<file path="src/rtl/str_match_pkg.sv">
// Shared types and constants for the str_match streaming pattern matcher.
package str_match_pkg;

  localparam int unsigned PAT_MAX_DEF      = 8;
  localparam int unsigned STREAM_BYTES_DEF = 2048;
  localparam int unsigned CNT_W            = 12;

  localparam logic [1:0] CMD_START = 2'b01;
  localparam logic [1:0] CMD_LOAD  = 2'b10;
  localparam logic [1:0] CMD_ABORT = 2'b11;

  typedef enum logic [1:0] {
    ST_IDLE   = 2'd0,
    ST_LOAD   = 2'd1,
    ST_SEARCH = 2'd2,
    ST_DONE   = 2'd3
  } state_e;

  // ASCII upper-case letters fold onto lower case
  function automatic logic [7:0] fold_byte(input logic [7:0] b);
    if (b >= 8'h41 && b <= 8'h5A) return b + 8'h20;
    return b;
  endfunction

endpackage

</file>
<file path="src/rtl/sm_window_cmp.sv">
// Combinational compare of the byte window against the loaded pattern.
// STR_MATCH_CASE_FOLD_EN folds A-Z onto a-z on both sides before comparing.
module sm_window_cmp
  import str_match_pkg::*;
#(
  parameter int unsigned PAT_MAX = PAT_MAX_DEF
) (
  input  logic [PAT_MAX*8-1:0]          i_window,
  input  logic [PAT_MAX*8-1:0]          i_pat,
  input  logic [$clog2(PAT_MAX+1)-1:0]  i_pat_len,
  input  logic [$clog2(PAT_MAX+1)-1:0]  i_fill,
  output logic                          o_match_c
);

  logic [7:0] w_win [PAT_MAX];
  logic [7:0] w_pat [PAT_MAX];
  logic       w_eq;

  always_comb begin
    for (int i = 0; i < int'(PAT_MAX); i++) begin
`ifdef STR_MATCH_CASE_FOLD_EN
      w_win[i] = fold_byte(i_window[i*8 +: 8]);
      w_pat[i] = fold_byte(i_pat[i*8 +: 8]);
`else
      w_win[i] = i_window[i*8 +: 8];
      w_pat[i] = i_pat[i*8 +: 8];
`endif
    end
  end

  // window[len-1-i] must equal pat[i]; constant indices keep the mux shallow
  always_comb begin
    w_eq = 1'b1;
    for (int i = 0; i < int'(PAT_MAX); i++) begin
      for (int j = 0; j < int'(PAT_MAX); j++) begin
        if ((i + j + 1 == int'(i_pat_len)) && (w_win[j] != w_pat[i])) w_eq = 1'b0;
      end
    end
  end

  assign o_match_c = (i_pat_len != '0) && (i_fill >= i_pat_len) && w_eq;

endmodule

</file>
<file path="src/rtl/str_match.sv">
// Streaming byte-pattern matcher: load a pattern, then scan one fixed-length pass.
// Optional case folding via STR_MATCH_CASE_FOLD_EN (see sm_window_cmp).
module str_match
  import str_match_pkg::*;
#(
  parameter int unsigned PAT_MAX      = PAT_MAX_DEF,
  parameter int unsigned STREAM_BYTES = STREAM_BYTES_DEF
) (
  input  logic                              clk,
  input  logic                              rst_n,
  input  logic [7:0]                        data_in,
  input  logic                              data_in_val,
  input  logic [1:0]                        command,
  input  logic [7:0]                        pat_in,
  input  logic                              pat_val,
  output logic                              match_pulse,
  output logic [$clog2(STREAM_BYTES)-1:0]   match_pos,
  output logic [CNT_W-1:0]                  match_cnt,
  output logic [$clog2(PAT_MAX+1)-1:0]      pat_len,
  output logic                              busy,
  output logic                              done
);

  localparam int unsigned LEN_W = $clog2(PAT_MAX + 1);
  localparam int unsigned POS_W = $clog2(STREAM_BYTES);
  localparam int unsigned WIN_W = PAT_MAX * 8;

  state_e                 r_state, w_state_nxt;
  logic [1:0]             r_cmd_d;
  logic [WIN_W-1:0]       r_pat;
  logic [WIN_W-9:0]       r_win;
  logic [WIN_W-1:0]       w_win_nxt;
  logic [LEN_W-1:0]       r_pat_len, r_fill, w_fill_nxt;
  logic [POS_W-1:0]       r_byte_idx, r_match_pos;
  logic [CNT_W-1:0]       r_match_cnt;
  logic                   r_match_pulse, r_done, r_busy;
  logic                   w_cmd_edge, w_start, w_load, w_abort;
  logic                   w_match, w_last;
  logic                   w_load_clr, w_pat_wr, w_search_clr, w_accept, w_win_clr;

  assign w_cmd_edge = (command != r_cmd_d);
  assign w_start    = w_cmd_edge && (command == CMD_START);
  assign w_load     = w_cmd_edge && (command == CMD_LOAD);
  assign w_abort    = w_cmd_edge && (command == CMD_ABORT);

  // History holds PAT_MAX-1 older bytes; the live byte completes the window
  assign w_win_nxt  = {r_win, data_in};
  assign w_fill_nxt = (r_fill == LEN_W'(PAT_MAX)) ? r_fill : r_fill + LEN_W'(1);
  assign w_last     = (r_byte_idx == POS_W'(STREAM_BYTES - 1));

  sm_window_cmp #(.PAT_MAX(PAT_MAX)) u_cmp (
    .i_window  (w_win_nxt),
    .i_pat     (r_pat),
    .i_pat_len (r_pat_len),
    .i_fill    (w_fill_nxt),
    .o_match_c (w_match)
  );

  always_ff @(posedge clk or negedge rst_n) begin
    if (!rst_n) r_state <= ST_IDLE;
    else        r_state <= w_state_nxt;
  end

  always_comb begin
    w_state_nxt = r_state;
    if (w_abort) begin
      w_state_nxt = ST_IDLE;
    end else begin
      case (r_state)
        ST_IDLE:   if (w_load) w_state_nxt = ST_LOAD;
                   else if (w_start) w_state_nxt = ST_SEARCH;
        ST_LOAD:   if (command != CMD_LOAD) w_state_nxt = ST_IDLE;
        ST_SEARCH: if (data_in_val && w_last) w_state_nxt = ST_DONE;
        ST_DONE:   w_state_nxt = w_start ? ST_SEARCH : ST_IDLE;
        default:   w_state_nxt = ST_IDLE;
      endcase
    end
  end

  // Datapath strobes; an abort edge overrides any other action that cycle
  always_comb begin
    w_load_clr   = 1'b0;
    w_pat_wr     = 1'b0;
    w_search_clr = 1'b0;
    w_accept     = 1'b0;
    w_win_clr    = w_abort;
    case (r_state)
      ST_IDLE: begin
        w_load_clr   = w_load;
        w_search_clr = w_start;
      end
      ST_LOAD:   w_pat_wr = (command == CMD_LOAD) && pat_val && (r_pat_len != LEN_W'(PAT_MAX));
      ST_SEARCH: w_accept = data_in_val && !w_abort;
      ST_DONE:   w_search_clr = w_start;
      default: ;
    endcase
  end

  always_ff @(posedge clk or negedge rst_n) begin
    if (!rst_n) begin
      r_cmd_d       <= '0;
      r_pat         <= '0;
      r_pat_len     <= '0;
      r_win         <= '0;
      r_fill        <= '0;
      r_byte_idx    <= '0;
      r_match_pos   <= '0;
      r_match_cnt   <= '0;
      r_match_pulse <= 1'b0;
      r_done        <= 1'b0;
      r_busy        <= 1'b0;
    end else begin
      r_cmd_d       <= command;
      r_match_pulse <= 1'b0;
      r_done        <= 1'b0;
      r_busy        <= (w_state_nxt == ST_SEARCH);
      if (w_load_clr) begin
        r_pat     <= '0;
        r_pat_len <= '0;
      end else if (w_pat_wr) begin
        for (int unsigned i = 0; i < PAT_MAX; i++) begin
          if (r_pat_len == LEN_W'(i)) r_pat[i*8 +: 8] <= pat_in;
        end
        r_pat_len <= r_pat_len + LEN_W'(1);
      end
      if (w_search_clr) begin
        r_win       <= '0;
        r_fill      <= '0;
        r_byte_idx  <= '0;
        r_match_pos <= '0;
        r_match_cnt <= '0;
      end else if (w_win_clr) begin
        r_win  <= '0;
        r_fill <= '0;
      end else if (w_accept) begin
        r_win      <= w_win_nxt[WIN_W-9:0];
        r_fill     <= w_fill_nxt;
        r_byte_idx <= r_byte_idx + POS_W'(1);
        r_done     <= w_last;
        if (w_match) begin
          r_match_pulse <= 1'b1;
          r_match_pos   <= r_byte_idx - POS_W'(r_pat_len) + POS_W'(1);
          if (r_match_cnt != {CNT_W{1'b1}}) r_match_cnt <= r_match_cnt + CNT_W'(1);
        end
      end
    end
  end

  assign match_pulse = r_match_pulse;
  assign match_pos   = r_match_pos;
  assign match_cnt   = r_match_cnt;
  assign pat_len     = r_pat_len;
  assign busy        = r_busy;
  assign done        = r_done;

endmodule

</file>
<file path="config.mk">
export PLATFORM = asap7
export DESIGN_NAME = str_match
export DESIGN_NICKNAME = d
export VERILOG_FILES = /design/src/rtl/str_match_pkg.sv /design/src/rtl/sm_window_cmp.sv /design/src/rtl/str_match.sv
export SDC_FILE = /design/constraint.sdc
export NUM_CORES = 1
export LEC_CHECK = 0
export BUFFER_PORTS_ARGS = -buffer_cell BUFx4_ASAP7_75t_R
export CORE_ASPECT_RATIO = 1.4
export CORE_MARGIN = 1
export CORE_UTILIZATION = 67
export CORNER = TC
export DETAILED_ROUTE_END_ITERATION = 10
export PLACE_DENSITY = 0.9
export SYNTH_ARGS = -nofsm -noshare
export SYNTH_HDL_FRONTEND = slang
export SYNTH_SLANG_ARGS = --single-unit
</file>
<file path="constraint.sdc">
# times in ps, capacitances in fF
create_clock -name clk -period 1050 [get_ports clk]
set_clock_uncertainty 15 [all_clocks]
set_input_delay 0 -clock clk [delete_from_list [all_inputs] [get_ports clk]]
set_output_delay 0 -clock clk [all_outputs]
set_load 3 [all_outputs]
</file>
==> impl_metrics.env, run 1 <==
export IMPL_outcome="finished, final reports clean"
export IMPL_synth_seq_area_share_pct=27.82
export IMPL_cts_tree="built"
export IMPL_grtUsageTotal_pct=17.89
export IMPL_clkLatencyLatePin_ps=87
export IMPL_fp_dieH_um=23.94
export IMPL_grt_max_degree=71
export IMPL_hold_viol_final=0
export IMPL_r2r_start="pat_len[0]"
export IMPL_synth_adder_area_share_pct=0.3798
export IMPL_first_global_vias=15040
export IMPL_whs_ps=0.02749
export IMPL_layout_commonest_cell="XOR2x2"
export IMPL_startpoint_type="register"
export IMPL_p_leak_nw=213.2
export IMPL_post_route_min_period_ps=620.2
export IMPL_ys_flop_type="DFFASRHQNx1"
export IMPL_drv_slew=0
export IMPL_firstDrtPassIters=5
export IMPL_tightestPinTransition_ps=264.8
export IMPL_syn_area_per_cell_um2=0.1491
export IMPL_setup_viol=0
export IMPL_via_per_inst=9.069
export IMPL_wl_per_cell_um=3.374
export IMPL_num_fill_cells=1281
export IMPL_crit_chain="NOR2x1, AND3x1, AO32x1, OR5x1, OR4x1, OR3x2, INVx3, AO31x2, AND3x2"
export IMPL_cp_required_ps=1099
export IMPL_synth_top_area_share_pct=27.82
export IMPL_cts_root_buf="BUFx8"
export IMPL_ys_ff_latch=169
export IMPL_layout_common_cells="XOR2x2, DFFASRHQNx1, TIEHIx1"
export IMPL_numCtsBuffers=17
export IMPL_io_buffers=51
export IMPL_crit_type="reg -> reg"
export IMPL_wl_m4_um=958
export IMPL_post_place_cells=1753
export IMPL_drive_gt1_share_pct=47.51
export IMPL_grt_overflow=0
export IMPL_syn_to_final_growth_pct=6.957
export IMPL_stdcell_area_um2=246.3
export IMPL_cp_depth=9
export IMPL_synth_largest_area_cell="DFFASRHQNx1"
export IMPL_initial_core_util_pct=68.33
export IMPL_yosysWarningCount=1
export IMPL_synth_simple_area_share_pct=14.00
export IMPL_hp_class="in -> async"
export IMPL_core_area_um2=337.1
export IMPL_max_freq_mhz=1612
export IMPL_timing_critical_path_to="match_cnt[8]"
export IMPL_r2r_slack_ps=430
export IMPL_n_antenna_cell=0
export IMPL_dieWidth_um=17.67
export IMPL_synth_area_um2=230.3
export IMPL_drc_errors=0
export IMPL_dp_hpwl_um=4258
export IMPL_cts_buffer_depth=2
export IMPL_io_pins=52
export IMPL_crit_family="simple AND/OR/NAND/NOR gates"
export IMPL_drt_iter0_drc=584
export IMPL_yosys_area_share_xor_xnor_pct=35.83
export IMPL_slew_headroom_pct=17.25
export IMPL_cp_max_fo=25
export IMPL_reg2regPathDepth=9
export IMPL_detail_route_antenna_nets=0
export IMPL_m3_length_um=3208
export IMPL_synth_distinct_cells=40
export IMPL_nNetsFinal=1717
export IMPL_num_rows=80
export IMPL_routed_wl_um=6292
export IMPL_worst_path_max_delay_cell="DFFASRHQNx1"
export IMPL_synth_async_reset_ratio_pct=100.0
export IMPL_cts_max_level=4
export IMPL_gp_congestion=0.6648
export IMPL_p_per_area_nw_per_um2=3232
export IMPL_finalPower_uw=796.2
export IMPL_synthCells=1545
export IMPL_max_stage_delay_ps=110
export IMPL_reg2reg_to="match_cnt[8]"
export IMPL_numClockSinks=169
export IMPL_vias=16910
export IMPL_rsz0062_at_grt="no"
export IMPL_arrival_ps=669
export IMPL_cp_num_buf_inv=1
export IMPL_synth_comb_area_leader="XOR/XNOR gates"
export IMPL_final_setup_tns_ps=0
export IMPL_synthTopCellsByArea="DFFASRHQNx1, XOR2x2, XNOR2x2"
export IMPL_cp_startpoint="pat_len[0]"
export IMPL_synth_compound_area_share_pct=13.36
export IMPL_finalCritPeriodShare_pct=59.07
export IMPL_die_area_um2=422.9
export IMPL_max_cap_violations=0
export IMPL_grt_pass1_wl_um=9033
export IMPL_dpl_instance_area_um2=232.6
export IMPL_wl_m2_um=1679
export IMPL_end_kind="register"
export IMPL_clk_pin_slew_ps=17
export IMPL_peakVddDrop_v=0.002124
export IMPL_fin_cells=1865
[layout make-up]
class                           count  area [µm²]  share of cell area (%)
Clock inverter                     12       2.172                  0.8819
Timing Repair Buffer              136       11.58                   4.699
Sequential cell                   169       64.06                   26.01
Clock buffer                       20       5.657                   2.296
Tie cell                          169       7.392                   3.001
Tap cell                          160       4.666                   1.894
Multi-Input combinational cell   1099       146.4                   59.43
Inverter                          100       4.403                   1.787
[Yosys cell counts (5+ instances only)]
cell         instances
OA21x2              27
OR5x1               40
AND4x1              19
AO31x2               9
BUFx2               61
AO21x1              45
OA211x2             60
XOR2x2             350
AO22x1              30
OR2x2                9
XNOR2x2            158
NOR2x1              12
AND3x1              43
BUFx3               94
BUFx6f               5
OAI22x1             44
OAI21x1             12
BUFx4f              15
OR3x1               25
AO221x1              9
NAND2x1             60
AND5x1               9
DFFASRHQNx1        169
AND3x2               7
XNOR2x1              6
OR4x1               90
AND2x2              14
INVx1               99
[through the flow]
stage | setup slack [ps] | util, %
floorplan | 572.5 | -
global placement | 454.1 | 69.00
detailed placement | 445.4 | 69.00
CTS | 440.6 | 73.08
global route | 422.8 | 73.08
finish | 429.8 | 73.08
[cell families after synthesis]
kind of cell               Yosys count
AOI/OAI and AO/OA                  249
xor gates and xnor gates           514
adders and majority gates            5
buffers and inverters              276
DFF                                169
other                                1
and+or+nand+nor                    331
[worst reg2reg max path: cells and delay by family (launching register included)]
| family | cells | stage delay (ps) |
|---|---|---|
| AOI/OAI and AO/OA | 2 | 88 |
| DFF | 1 | 110 |
| and+or+nand+nor | 6 | 320 |
| buffers and inverters | 1 | 69 |
[layer usage]
| metal | part of all wire [%] | track usage, % | up-vias |
|---|---|---|---|
| M1 | - | - | 5347 |
| M2 | 27 | 35.76 | 9105 |
| M3 | 51 | 37.97 | 2069 |
| M4 | 15 | 5.730 | 379 |
| M5 | 6.9 | 8.164 | 14 |
| M6 | 0.13 | 0 | 0 |
| M7 | 0 | 0.02688 | - |
[sequential cells by signal, summed over array words and instances (netlist names)]
register	count
done	1
r_win	56
busy	1
r_byte_idx	11
r_state	2
r_fill	4
match_pos	11
match_cnt	12
r_pat	64
pat_len	4
match_pulse	1
r_cmd_d	2
[what timing repair did]
item | 4_1_cts | 5_1_grt
setup buffers | 0 | 0
hold endpoints to repair | 140 | 0
hold buffers | 80 | 0
[power breakdown]
group / internal [mW] / leakage [nW] / switching, mW
logic: 0.228 / 178 / 0.129
clock network: 0.121 / 10.5 / 0.0930
registers: 0.153 / 24.6 / 0.0717
total: 0.502 / 213 / 0.294
[worst min path at each step]
| stage | from | endpoint | cells after the start |
|---|---|---|---|
| 2_1_floorplan | rst_n | busy | 0 |
| 4_1_cts | data_in[7] | r_win[7] | 5 |
| 6_report | rst_n | r_state[0] | 5 |
| 5_1_grt | data_in[7] | r_win[7] | 5 |
| 3_3_place_gp | command[0] | r_cmd_d[0] | 1 |
| 3_5_place_dp | command[0] | r_cmd_d[0] | 1 |
Power figures use the tool's default switching activity.
==> run 2, diff against run 1 <==
--- a/config.mk
+++ b/config.mk
@@ -5,13 +5,14 @@
 export SDC_FILE = /design/constraint.sdc
 export NUM_CORES = 1
 export LEC_CHECK = 0
+export ABC_AREA = 1
 export BUFFER_PORTS_ARGS = -buffer_cell BUFx4_ASAP7_75t_R
 export CORE_ASPECT_RATIO = 1.4
 export CORE_MARGIN = 1
-export CORE_UTILIZATION = 67
+export CORE_UTILIZATION = 58
 export CORNER = TC
 export DETAILED_ROUTE_END_ITERATION = 10
-export PLACE_DENSITY = 0.9
+export PLACE_DENSITY = 0.83
 export SYNTH_ARGS = -nofsm -noshare
 export SYNTH_HDL_FRONTEND = slang
 export SYNTH_SLANG_ARGS = --single-unit
==> constraint.sdc (replaced) <==
# times in ps, capacitances in fF
create_clock -name clk -period 560 [get_ports clk]
set_clock_uncertainty 15 [all_clocks]
set_input_delay 0 -clock clk [delete_from_list [all_inputs] [get_ports clk]]
set_output_delay 0 -clock clk [all_outputs]
set_load 3 [all_outputs]
==> run 2 against run 1 <==
Worst hold slack gained 3.7 ps. First-iteration DRC count shrank 48%. Sequential power grew to 3.8 times the previous value. Critical path type unchanged. Synthesized cell count grew 48%. Setup slack lost 360 ps. Wire length grew 36%. Design area grew 27%. Sequential cell count is the same.
==> impl_metrics.env, run 2 <==
export IMPL_max_cap_violations=0
export IMPL_n_antenna_cell=0
export IMPL_syn_to_final_growth_pct=6.193
export IMPL_yosysWarningCount=1
export IMPL_dp_hpwl_um=6497
export IMPL_initial_core_util_pct=58.75
export IMPL_grtUsageTotal_pct=17.01
export IMPL_ys_flop_type="DFFASRHQNx1"
export IMPL_numCtsBuffers=17
export IMPL_routed_wl_um=8576
export IMPL_via_per_inst=7.859
export IMPL_cp_max_fo=12
export IMPL_p_leak_nw=225.0
export IMPL_startpoint_type="register"
export IMPL_largest_register_ffs=64
export IMPL_crit_type="reg -> reg"
export IMPL_synth_async_reset_ratio_pct=100.0
export IMPL_fin_cells=2653
export IMPL_cts_tree="built"
export IMPL_synthTopCellsByArea="DFFASRHQNx1, XNOR2x2, XOR2x2"
export IMPL_r2r_start="pat_len[3]"
export IMPL_synth_common_cells="NOR2x1, NAND2x1, XNOR2x2, XOR2x2, INVx1"
export IMPL_synth_distinct_cells=44
export IMPL_gp_congestion=0.7560
export IMPL_drive_gt1_share_pct=35.37
export IMPL_setup_viol=0
export IMPL_cts_root_buf="BUFx8"
export IMPL_reg2reg_to="match_cnt[6]"
export IMPL_dpl_instance_area_um2=301.5
export IMPL_worst_slack_ps=65.11
export IMPL_vias=20850
export IMPL_wl_per_cell_um=3.233
export IMPL_num_rows=98
export IMPL_hold_viol_final=0
export IMPL_first_global_vias=18620
export IMPL_cts_max_level=4
export IMPL_arrival_ps=539
export IMPL_outcome="finished, final reports clean"
export IMPL_regMostFlops="r_pat"
export IMPL_fp_dieH_um=28.71
export IMPL_post_place_cells=2558
export IMPL_max_freq_mhz=2021
export IMPL_cts_buffer_depth=2
export IMPL_grt_pass1_wl_um=11940
export IMPL_firstDrtPassIters=4
export IMPL_max_stage_delay_ps=112
export IMPL_synth_seq_area_share_pct=21.68
export IMPL_reg2regPathDepth=12
export IMPL_synth_largest_area_cell="DFFASRHQNx1"
export IMPL_core_area_um2=503.0
export IMPL_nNetsFinal=2470
export IMPL_finalCritPeriodShare_pct=88.37
export IMPL_slew_headroom_pct=28.40
export IMPL_p_per_area_nw_per_um2=11150
export IMPL_numClockSinks=169
export IMPL_clkLatencyLatePin_ps=85
export IMPL_peakVddDrop_v=0.003836
export IMPL_hp_class="in -> async"
export IMPL_final_util_pct=62.39
export IMPL_syn_area_per_cell_um2=0.1292
export IMPL_dp_slack_ps=75.66
export IMPL_grt_overflow=0
export IMPL_cp_required_ps=604
export IMPL_dieWidth_um=21.08
export IMPL_detail_route_antenna_nets=0
export IMPL_synth_top_area_share_pct=21.68
export IMPL_layout_common_cells="NOR2x1, NAND2x1, XNOR2x2"
export IMPL_die_area_um2=605.0
export IMPL_drt_iter0_drc=303
export IMPL_synth_area_um2=295.5
export IMPL_end_kind="register"
export IMPL_crit_chain="NOR2x2, AND3x1, INVx8, AOI21x1, NOR2x1, NAND2x1, NOR2x1, NAND3x1, NOR2x1, AOI21x1, OAI21x1, NAND2x2"
export IMPL_seq_area_um2=64.06
export IMPL_multi_input_area_um2=206.7
export IMPL_cts_setup_buffers=0
export IMPL_tightestPinTransition_ps=229.1
export IMPL_io_pins=52
export IMPL_rsz0062_at_grt="no"
export IMPL_yosysMostFrequentCell="NOR2x1"
export IMPL_final_setup_tns_ps=0
export IMPL_crit_top_cell="NOR2x1"
export IMPL_clk_pin_slew_ps=14
export IMPL_drc_errors=0
export IMPL_post_route_min_period_ps=494.9
export IMPL_layout_commonest_cell="NOR2x1"
export IMPL_worst_path_max_delay_cell="DFFASRHQNx1"
export IMPL_num_fill_cells=2414
export IMPL_stdcell_area_um2=313.8
export IMPL_r2r_slack_ps=65
export IMPL_drv_slew=0
export IMPL_synthCells=2287
export IMPL_grt_max_degree=75
export IMPL_io_buffers=51
export IMPL_ys_ff_latch=169
-- run 2: how the worst max path moves through the flow --
stage | start | endpoint | slack [ps] | depth (start not counted)
floorplan | pat_len[1] | match_pos[10] | 140 | 14
global placement | pat_len[3] | match_cnt[3] | 81 | 11
detailed placement | r_win[25] | match_cnt[5] | 76 | 12
CTS | r_win[25] | match_cnt[6] | 74 | 12
global route | pat_len[3] | match_cnt[6] | 55 | 13
finish | pat_len[3] | match_cnt[6] | 65 | 12
-- run 2: area by class of cell --
type / instances / area share (%)
timing repair buffer: 142 / 3.940
multi-input combinational: 1738 / 65.87
sequential: 169 / 20.42
inverter: 208 / 3.155
clock buffer: 19 / 1.821
tie: 169 / 2.356
tap: 196 / 1.821
clock inverter: 12 / 0.6180
-- run 2: cell families (layout without fill, tap and decap cells) --
family / Yosys count / in the layout / synth area share, %
AND/OR/NAND/NOR: 864 / 864 / 26.99
XOR/XNOR: 553 / 553 / 30.02
buffers and inverters: 379 / 381 / 8.354
AO/OA/AOI/OAI: 317 / 317 / 12.70
flip-flops: 169 / 169 / 21.68
adder cells (fa/ha/maj): 4 / 4 / 0.2517
other: 1 / 169 / 0.01480
-- run 2: through the flow --
stage	hold WS [ps]	power [mW]
floorplan	-36.16	2.752
global placement	-7.418	2.999
detailed placement	-7.086	3.034
CTS	0.5171	3.456
global route	5.759	3.563
finish	3.742	3.498
-- run 2: worst max-delay path, delay by kind of cell, from the launching register on --
kind	cells	cell delay, ps
flip-flops	1	112
AO/OA/AOI/OAI	3	116
AND/OR/NAND/NOR	8	194
buffers and inverters	1	22
-- run 2: layer usage --
metal	wire, µm	global-route usage, %	up-vias	share of wire, %
M5	820	10.49	14	9.6
M4	929	3.424	363	11
M3	4516	37.63	1797	53
M6	5	0.05216	6	0.058
M2	2295	31.12	11490	27
M7	8	0.1471	-	0.093
M1	-	-	7185	-
-- run 2: repair_timing --
action | 4_1_cts | 5_1_grt
endpoints found under the hold margin | 252 | 0
resized for setup | 0 | 0
hold buffers | 64 | 0
-- run 2: report_power, final --
part | internal [mW] | total [mW] | switching, mW
registers | 0.424 | 0.858 | 0.434
logic | 1.25 | 2.23 | 0.983
clock network | 0.231 | 0.408 | 0.177
total | 1.90 | 3.50 | 1.59
==> run 3, diff against run 2 <==
--- a/config.mk
+++ b/config.mk
@@ -12,7 +12,7 @@
 export CORE_UTILIZATION = 58
 export CORNER = TC
 export DETAILED_ROUTE_END_ITERATION = 10
-export PLACE_DENSITY = 0.83
+export PLACE_DENSITY = 0.86
 export SYNTH_ARGS = -nofsm -noshare
 export SYNTH_HDL_FRONTEND = slang
 export SYNTH_SLANG_ARGS = --single-unit
==> constraint.sdc (replaced) <==
# times in ps, capacitances in fF
create_clock -name clk -period 560 [get_ports clk]
set_clock_uncertainty 15 [all_clocks]
set_input_delay 28 -clock clk [delete_from_list [all_inputs] [get_ports clk]]
set_output_delay 28 -clock clk [all_outputs]
set_load 3 [all_outputs]
==> run 3 against run 2 <==
The flow now finishes with violations (negative hold slack). Via count is 0.26% higher. Largest power group unchanged. Clock-buffer cell count is 2 lower. Sequential power is 2% lower. Non-clock buffer count is 18 lower. Combinational power hardly changed. Setup slack worse by 9.5 ps. Sequential share of layout area hardly changed. Utilization hardly changed. Register-to-register slack worse by 9.5 ps. Die area stayed put. Global-route usage is 0.71 points lower. Largest cell class unchanged. Worst hold slack worse by 6.4 ps. Critical endpoint is now match_cnt[9].
==> impl_metrics.env, run 3 (same netlist as run 2, synthesis figures left out) <==
export IMPL_numCtsBuffers=17
export IMPL_dp_hpwl_um=6158
export IMPL_cts_root_buf="BUFx8"
export IMPL_arrival_ps=563
export IMPL_layout_commonest_cell="NOR2x1"
export IMPL_finalPower_mw=3.507
export IMPL_largest_register_ffs=64
export IMPL_cp_required_ps=618
export IMPL_clkLatencyLatePin_ps=93
export IMPL_fp_dieH_um=28.71
export IMPL_end_kind="register"
export IMPL_cts_setup_buffers=0
export IMPL_nNetsFinal=2452
export IMPL_num_fill_cells=2315
export IMPL_regMostFlops="r_pat"
export IMPL_gp_congestion=0.6825
export IMPL_cts_tree="built"
export IMPL_crit_type="reg -> reg"
export IMPL_max_cap_violations=0
export IMPL_wl_per_cell_um=3.126
export IMPL_syn_to_final_growth_pct=6.242
export IMPL_routed_wl_um=8241
export IMPL_via_per_inst=7.930
export IMPL_layout_common_cells="NOR2x1, NAND2x1, XNOR2x2"
export IMPL_num_rows=98
export IMPL_finalCritPeriodShare_pct=90.08
export IMPL_cts_max_level=4
export IMPL_whs_ps=-2.693
export IMPL_detail_route_antenna_nets=0
export IMPL_numClockSinks=169
export IMPL_peakVddDrop_v=0.003518
export IMPL_rsz0062_at_grt="no"
export IMPL_grt_max_degree=71
export IMPL_core_area_um2=503.0
export IMPL_final_util_pct=62.42
export IMPL_startpoint_type="register"
export IMPL_final_setup_tns_ps=0
export IMPL_drt_iter0_drc=375
export IMPL_io_pins=52
export IMPL_setup_viol=0
export IMPL_initial_core_util_pct=58.75
export IMPL_tightestPinTransition_ps=200.5
export IMPL_worst_slack_ps=55.57
export IMPL_n_antenna_cell=0
export IMPL_hold_viol_final=1
export IMPL_clk_pin_slew_ps=18
export IMPL_drc_errors=0
export IMPL_p_leak_nw=225.5
export IMPL_dieWidth_um=21.08
export IMPL_drv_slew=0
export IMPL_outcome="complete, but fails checks"
export IMPL_dp_slack_ps=67.26
export IMPL_cts_buffer_depth=2
export IMPL_max_freq_mhz=1982
export IMPL_grt_pass1_wl_um=11600
export IMPL_hp_class="in -> async"
export IMPL_grt_overflow=0
export IMPL_grtUsageTotal_pct=16.30
export IMPL_vias=20900
export IMPL_die_area_um2=605.0
export IMPL_slew_headroom_pct=37.34
export IMPL_violations="negative hold slack"
export IMPL_post_route_min_period_ps=504.4
export IMPL_cp_max_fo=21
export IMPL_io_buffers=51
export IMPL_first_global_vias=18850
export IMPL_drive_gt1_share_pct=34.92
export IMPL_p_per_area_nw_per_um2=11170
export IMPL_firstDrtPassIters=4
run 3: layout make-up:
class / count / area [µm²] / share of cell area [%]
Multi-Input combinational cell: 1738 / 206.7 / 65.84
Sequential cell: 169 / 64.06 / 20.41
Timing Repair Buffer: 124 / 11.24 / 3.581
Inverter: 208 / 9.900 / 3.154
Tie cell: 169 / 7.392 / 2.355
Tap cell: 196 / 5.715 / 1.821
Clock buffer: 17 / 5.307 / 1.691
Clock inverter: 15 / 3.616 / 1.152
run 3: layer usage:
metal | GRT usage [%] | up-vias | wire (µm) | share of wire, %
M7 | 0.7538 | - | 50 | 0.61
M5 | 8.533 | 20 | 637 | 7.7
M2 | 30.46 | 11420 | 2222 | 27
M3 | 36.46 | 1924 | 4388 | 53
M4 | 3.144 | 371 | 932 | 11
M1 | - | 7150 | - | -
M6 | 0.07303 | 15 | 9 | 0.11
run 3: worst paths after layout:
path / from / end / slack (ps) / depth (start not counted)
setup / recovery: r_win[43] / match_cnt[9] / 56 / 14
hold / removal: rst_n / r_pat[1] / -3 / 5
setup reg to reg: r_win[43] / match_cnt[9] / 56 / 14
hold reg to reg: match_pos[5] / match_pos[5] / 41 / 1
max in group asynchronous: rst_n / r_fill[0] / 453 / 5
min in group clk: pat_in[7] / r_pat[55] / 6 / 4
run 3: metrics by stage:
| stage | instance area (µm²) | instances |
|---|---|---|
| after floorplan | 302.8 | 2455 |
| after global placement | 302.3 | 2569 |
| after detailed placement | 302.3 | 2569 |
| after CTS | 313.9 | 2636 |
| after global routing | 313.9 | 2636 |
| final | 313.9 | 2636 |
run 3: where the power goes:
group	internal, mW	switching [mW]
logic	1.25	0.972
clock network	0.231	0.211
registers	0.423	0.417
total	1.91	1.60
run 3: what timing repair did:
item | CTS | global route
endpoints found under the setup margin | 0 | 0
endpoints found under the hold margin | 133 | 0
hold buffers | 35 | 0
run 3: worst max-delay path, stage by stage, from the launching register on:
cell and delay (ps):
DFFASRHQNx1 111, INVx1 57, AOI22x1 20, AND2x2 30, NAND2x1 13, NOR2x1 16
AOI21x1 23, NOR2x1 21, NAND2x1 23, NOR2x1 15, NAND2x1 17, OAI21x1 11
BUFx3 46, NAND3x1 40, NAND2x2 11
